### config.mk
export PLATFORM = asap7
export DESIGN_NAME = btn_conditioner
export DESIGN_NICKNAME = d
export VERILOG_FILES = /design/src/rtl/btn_conditioner.sv
export SDC_FILE = /design/constraint.sdc
export NUM_CORES = 1
export LEC_CHECK = 0
export ABC_AREA = 1
export BUFFER_PORTS_ARGS = -buffer_cell BUFx4_ASAP7_75t_R
export CAP_MARGIN = 40
export CORE_UTILIZATION = 65
export CORNER = WC
export CTS_BUF_LIST = BUFx16f_ASAP7_75t_R
export DETAILED_ROUTE_END_ITERATION = 10
export GPL_TIMING_DRIVEN = 0
export PLACE_DENSITY = 0.92
export SLEW_MARGIN = 25
export SYNTH_ARGS = -nofsm -noshare
export SYNTH_HDL_FRONTEND = slang
export SYNTH_SLANG_ARGS = --single-unit
### constraint.sdc
# times in ps, capacitances in fF
create_clock -name clk -period 2750 [get_ports clk]
set_clock_uncertainty 20 [all_clocks]
set_input_delay 687.5 -clock clk [delete_from_list [all_inputs] [get_ports clk]]
set_output_delay 687.5 -clock clk [all_outputs]
set_load 0.5 [all_outputs]
### src/rtl/btn_conditioner.sv
// Push-button front end: two-flop synchroniser, then a per-button debounce FSM.
// The FSM produces a clean level, one-cycle press/release pulses and typematic repeat pulses.
// Channel order on every vector is l, r, u, d, c = bits 0..4.
module btn_conditioner #(
    parameter int unsigned NBTN        = 5,
    parameter int unsigned DB_CYCLES   = 400000,
    parameter int unsigned HOLD_CYCLES = 20000000,
    parameter int unsigned RPT_CYCLES  = 4000000
) (
    input  logic            clk,
    input  logic            rst,
    input  logic [NBTN-1:0] raw,
    output logic [NBTN-1:0] level,
    output logic [NBTN-1:0] down,
    output logic [NBTN-1:0] up,
    output logic [NBTN-1:0] rpt
);

    localparam int unsigned MaxDbHold = (DB_CYCLES > HOLD_CYCLES) ? DB_CYCLES : HOLD_CYCLES;
    localparam int unsigned MaxCycles = (MaxDbHold > RPT_CYCLES) ? MaxDbHold : RPT_CYCLES;
    localparam int unsigned CNTW      = $clog2(MaxCycles + 1);

    localparam logic [CNTW-1:0] DbLast   = CNTW'(DB_CYCLES - 1);
    localparam logic [CNTW-1:0] HoldLast = CNTW'(HOLD_CYCLES - 1);
    localparam logic [CNTW-1:0] RptLast  = CNTW'(RPT_CYCLES - 1);

    typedef enum logic [1:0] {
        StLo,
        StPendHi,
        StHi,
        StPendLo
    } state_e;

    logic [NBTN-1:0] s1_q, s1_d;
    logic [NBTN-1:0] s2_q, s2_d;
    state_e          state_q [NBTN];
    state_e          state_d [NBTN];
    logic [CNTW-1:0] cnt_q   [NBTN];
    logic [CNTW-1:0] cnt_d   [NBTN];
    // first_q marks that the initial hold delay, not the repeat period, is being timed
    logic [NBTN-1:0] first_q, first_d;
    logic [NBTN-1:0] level_q, level_d;
    logic [NBTN-1:0] down_q, down_d;
    logic [NBTN-1:0] up_q, up_d;
    logic [NBTN-1:0] rpt_q, rpt_d;

    // Next-state logic: synchroniser shift plus one debounce/repeat FSM per channel
    always_comb begin
        s1_d    = raw;
        s2_d    = s1_q;
        state_d = state_q;
        cnt_d   = cnt_q;
        first_d = first_q;
        level_d = level_q;
        down_d  = '0;
        up_d    = '0;
        rpt_d   = '0;
        for (int i = 0; i < NBTN; i++) begin
            unique case (state_q[i])
                StLo: begin
                    if (s2_q[i]) begin
                        state_d[i] = StPendHi;
                        cnt_d[i]   = '0;
                    end
                end
                StPendHi: begin
                    if (!s2_q[i]) begin
                        state_d[i] = StLo;
                    end else if (cnt_q[i] == DbLast) begin
                        state_d[i] = StHi;
                        level_d[i] = 1'b1;
                        down_d[i]  = 1'b1;
                        cnt_d[i]   = '0;
                        first_d[i] = 1'b1;
                    end else begin
                        cnt_d[i] = cnt_q[i] + CNTW'(1);
                    end
                end
                StHi: begin
                    if (!s2_q[i]) begin
                        state_d[i] = StPendLo;
                        cnt_d[i]   = '0;
                    end else if (first_q[i] && cnt_q[i] == HoldLast) begin
                        rpt_d[i]   = 1'b1;
                        cnt_d[i]   = '0;
                        first_d[i] = 1'b0;
                    end else if (!first_q[i] && cnt_q[i] == RptLast) begin
                        rpt_d[i] = 1'b1;
                        cnt_d[i] = '0;
                    end else begin
                        cnt_d[i] = cnt_q[i] + CNTW'(1);
                    end
                end
                StPendLo: begin
                    if (s2_q[i]) begin
                        // Release bounce: re-arm the full hold delay
                        state_d[i] = StHi;
                        cnt_d[i]   = '0;
                        first_d[i] = 1'b1;
                    end else if (cnt_q[i] == DbLast) begin
                        state_d[i] = StLo;
                        level_d[i] = 1'b0;
                        up_d[i]    = 1'b1;
                        cnt_d[i]   = '0;
                    end else begin
                        cnt_d[i] = cnt_q[i] + CNTW'(1);
                    end
                end
            endcase
        end
    end

    // State and registered outputs; reset drops everything at once, without a clock
    always_ff @(posedge clk or posedge rst) begin
        if (rst) begin
            s1_q    <= '0;
            s2_q    <= '0;
            first_q <= '0;
            level_q <= '0;
            down_q  <= '0;
            up_q    <= '0;
            rpt_q   <= '0;
            for (int i = 0; i < NBTN; i++) begin
                state_q[i] <= StLo;
                cnt_q[i]   <= '0;
            end
        end else begin
            s1_q    <= s1_d;
            s2_q    <= s2_d;
            first_q <= first_d;
            level_q <= level_d;
            down_q  <= down_d;
            up_q    <= up_d;
            rpt_q   <= rpt_d;
            for (int i = 0; i < NBTN; i++) begin
                state_q[i] <= state_d[i];
                cnt_q[i]   <= cnt_d[i];
            end
        end
    end

    assign level = level_q;
    assign down  = down_q;
    assign up    = up_q;
    assign rpt   = rpt_q;

endmodule
* After elaboration in Yosys (flattened, before gate mapping)
Cells that the tools add are included.
Cells by class: add/subtract/negate cells 5, multiply operators 0, divide/modulo/power cells 0, magnitude comparators 0, eq/ne operators 85, shift-type cells 0, mux-type cells 165, bitwise gates (word level) 0, reductions and logical operators 50
Operators with widths (count):
- $mux W25 | 35
- $pmux W25 S4 | 5
- $add A25 B1 Y25 const B | 5
- $eq A25 B19 Y1 const B | 5
- $eq A25 B22 Y1 const B | 5
- $eq A25 B25 Y1 const B | 5
- $ne A2 B2 Y1 const B | 45
- $mux W1 | 80
- $mux W2 | 30
- $pmux W2 S4 | 5
- $ne A3 B3 Y1 const B | 10
- $reduce_and A6 Y1 | 5
- $reduce_and A5 Y1 | 5
- $eq A2 B2 Y1 const B | 10
- $reduce_and A4 Y1 | 5
- $pmux W1 S3 | 5
- $reduce_bool A3 Y1 | 5
- $eq A2 B1 Y1 const B | 5
- $logic_and A1 B1 Y1 | 10
- $logic_not A2 Y1 | 5
- $pmux W1 S2 | 5
- $reduce_and A2 Y1 | 5
- $reduce_bool A2 Y1 | 5
- $logic_not A1 Y1 | 5
Storage, ports and cells: bits in registers 170, bits in latches 0, bits in writable memories 0, memory bits (read-only) 0, input port bits 7, memories 0

* Depth between registers and ports, before layout
depth in word-level cells 6, depth in mapped cells 11

* Worst setup path before layout
No wires, ideal clock.
path kind flip-flop to output port, start register level_q[0], in the netlist level[0], end output port level[0], data arrival time 102.7 ps, required time 2042.5 ps, setup slack 1939.8 ps, stages on the path, launching flop included 2, path through DFFASRHQNx1 > INVx1
RTL lines:
- start: declaration | line 42 | logic [NBTN-1:0] level_q, level_d;
- start signal: assignment | line 131 | level_q <= level_d;
- end: declaration | line 13 | output logic [NBTN-1:0] level,
No word-level cell between the ends.

* Final worst setup path
start register level_q[3], in the netlist level[3], end output port level[3]
No word-level cell between the ends.

==> flow_metrics.env <==
export IMPL_status="complete, no violations"
export IMPL_setup_violations=0
export IMPL_reg2regPathDepth=10
export IMPL_dr_pass1_iters=4
export IMPL_n_antenna_cell=0
export IMPL_max_slew_margin_pct=40.1
export IMPL_ys_warn_count=1
export IMPL_dieArea_um2=328
export IMPL_synth_seq_cells=170
export IMPL_ir_drop_mv=0.650
export IMPL_vias=11260
export IMPL_ant_nets=0
export IMPL_hold_slack_ps=43.8
export IMPL_fin_nets=1488
export IMPL_period_minus_slack_ps=949
export IMPL_max_cap_violations=0
export IMPL_initial_utilization_pct=65.9
export IMPL_arrival_ps=241
export IMPL_cellPowerDensity_nw_per_um2=605
export IMPL_finish_instance_area_um2=191
export IMPL_max_slew_worst_pin_slew_ps=192
export IMPL_stdcell_count=1612
export IMPL_wl_per_cell_um=1.82
export IMPL_grt_overflow=0
export IMPL_viasPerCell=6.99
export IMPL_postCtsSetupBuffers=0
export IMPL_clock_path_buffers=2
export IMPL_gp_congestion=0.563
export IMPL_dp_slack_ps=1820
export IMPL_numCtsBuffers=17
export IMPL_postCtsHoldBufs=0
export IMPL_io_buffers=26
export IMPL_first_global_vias=10617
export IMPL_clk_pin_slew_ps=21
export IMPL_layout_setup_ws_ps=1801
export IMPL_netlist_area_um2=169
export IMPL_r2r_end="cnt_q[3]"
export IMPL_fp_coreArea_um2=256
export IMPL_timing_rr_start="cnt_q[17]"
export IMPL_drt_iter0_markers=230
export IMPL_post_route_period_util_pct=34.5
export IMPL_drive_gt1_share_pct=18.7
export IMPL_p_total_mw=0.116
export IMPL_crit_required_ps=2043
export IMPL_hold_end="s2_q[2]"
export IMPL_crit_type="register to primary output"
export IMPL_clock_latency_ps=86
export IMPL_startpoint_type="register"
export IMPL_io_pins=27
export IMPL_rsz0062_at_grt="false"
export IMPL_die_height_um=18.1
export IMPL_synth_area_leaders="DFFASRHQNx1 (38%), NOR2x1 (9.4%), NAND2x1 (7.0%), OAI21x1 (6.8%), XOR2x2 (5.7%)"
export IMPL_place_hpwl_um=2190
export IMPL_die_x_um=18.1
export IMPL_cp_end_kind="primary output"
export IMPL_drv_slew=0
export IMPL_syn_to_final_growth_pct=13.1
export IMPL_place_area_um2=184
export IMPL_syn_inst=1261
export IMPL_grt_pass1_wl_um=4950
export IMPL_p_leak_nw=2130
export IMPL_startpoint="level[3]"
export IMPL_cts_root_buf="BUFx16f"
export IMPL_crit_fanout=2
export IMPL_fmax_ghz=1.05
export IMPL_track_usage_pct=11.3
export IMPL_utilization_pct=74.6
export IMPL_wl_um=2930
export IMPL_dp_cells=1580
export IMPL_ff2ff_setup_slack_ps=2149
export IMPL_hold_class="register to register"
export IMPL_cts_max_level=4
export IMPL_min_delay_start="s1_q[2]"
export IMPL_ys_seq_area_share_pct=38.1
export IMPL_whs_path_depth=1
export IMPL_synth_top_cell_by_area="DFFASRHQNx1"
export IMPL_yosys_cell_types_count=39
export IMPL_synth_top_cell_area_share_pct=38.1
export IMPL_cts_resized=0
export IMPL_cts_tree="done"
export IMPL_avgSynthCellArea_um2=0.134
export IMPL_tns_ps=0
export IMPL_drc=0
export IMPL_finalHoldViolations=0
export IMPL_grt_max_degree=32
export IMPL_numClockSinks=170
export IMPL_rows=59
-- Yosys cell counts --
library cell  count
NOR2x2           23
AOI21x1          33
NAND2x1         136
DFFASRHQNx1     170
XOR2x2           60
XNOR2x2           5
OA21x2           12
BUFx12f           2
AND5x1            1
AO32x1            1
INVx2             3
BUFx2            17
BUFx6f            5
OR4x1            10
BUFx3             4
AND3x1           75
INVx4             2
AND4x2            2
NOR3x2            2
OAI21x1          98
NOR2x1          182
INVx3             1
NOR3x1           13
AND2x2           61
OAI22x1           3
OR2x2             4
AND4x1           34
INVx8             1
AOI211x1          1
TIEHIx1           1
NAND2x2           4
AOI22x1           1
NAND3x1          41
AND2x4            1
INVx1           180
AO21x1           45
AND3x2            2
NAND3x2           4
OR3x1            21
-- per-layer routing --
metal  track usage, %  part of all wire, %  up-vias  routed length (µm)
M6                  0                    0        0                   0
M3               25.7                   56      627                1650
M1                  -                    -     4296                   -
M5               1.89                  1.4        0                  41
M7                  0                    0        -                   0
M2               25.3                   34     6286                 986
M4               1.76                  8.6       51                 251
-- critical path, stage by stage, from the launching register on --
cell and delay, ps:
DFFASRHQNx1 86, INVx1 29, BUFx4 42
-- layout make-up --
type / count / area (µm²)
Multi-Input combinational cell: 875 / 93.2
Fill cell: 1153 / 65.2
Sequential cell: 170 / 64.4
Inverter: 187 / 8.49
Tie cell: 170 / 7.44
Clock buffer: 17 / 5.45
Timing Repair Buffer: 32 / 4.58
Tap cell: 118 / 3.44
Buffer: 28 / 2.84
Clock inverter: 15 / 1.28
-- flip-flops by register name, indices dropped and copies added, names as in the netlist --
register  cells
cnt_q       125
s2_q          5
first_q       5
s1_q          5
up            5
down          5
rpt           5
level         5
state_q      10
-- logic make-up (layout without fill, tap and decap cells) --
| kind of cell | Yosys count | count (layout) | share of synthesized area, % |
|---|---|---|---|
| AND/OR/NAND/NOR | 616 | 616 | 36.4 |
| buffers and inverters | 215 | 279 | 6.68 |
| AO/OA/AOI/OAI | 194 | 194 | 12.6 |
| XOR/XNOR | 65 | 65 | 6.17 |
| flip-flops | 170 | 170 | 38.1 |
| other | 1 | 170 | 0.0259 |
-- power breakdown --
group / internal [mW] / total, mW / leakage, nW / switching [mW]
clock network: 0.0351 / 0.0609 / 141 / 0.0256
registers: 0.0364 / 0.0387 / 321 / 0.00195
logic: 0.00571 / 0.0160 / 1670 / 0.00862
-- worst max path at each step --
stage	endpoint	slack, ps	cells after the start
2_1_floorplan	cnt_q[0]	1226	1
3_3_place_gp	cnt_q[23]	969	2
3_5_place_dp	cnt_q[68]	1820	6
4_1_cts	level[3]	1798	2
5_1_grt	level[2]	1793	2
6_report	level[3]	1801	2
-- cell usage in the layout, fill, tap and decap left out, types with 13 or more instances in the layout --
cell type    instances
AND3x1              75
XOR2x2              60
NAND3x1             41
BUFx4               26
BUFx2               17
DFFASRHQNx1        170
OR3x1               21
NOR2x2              23
AND4x1              34
AND2x2              61
AOI21x1             33
BUFx16f             23
NAND2x1            136
INVx1              180
NOR2x1             182
NOR3x1              13
OAI21x1             98
TIEHIx1            170
AO21x1              45
(Power assumes the default switching activity.)
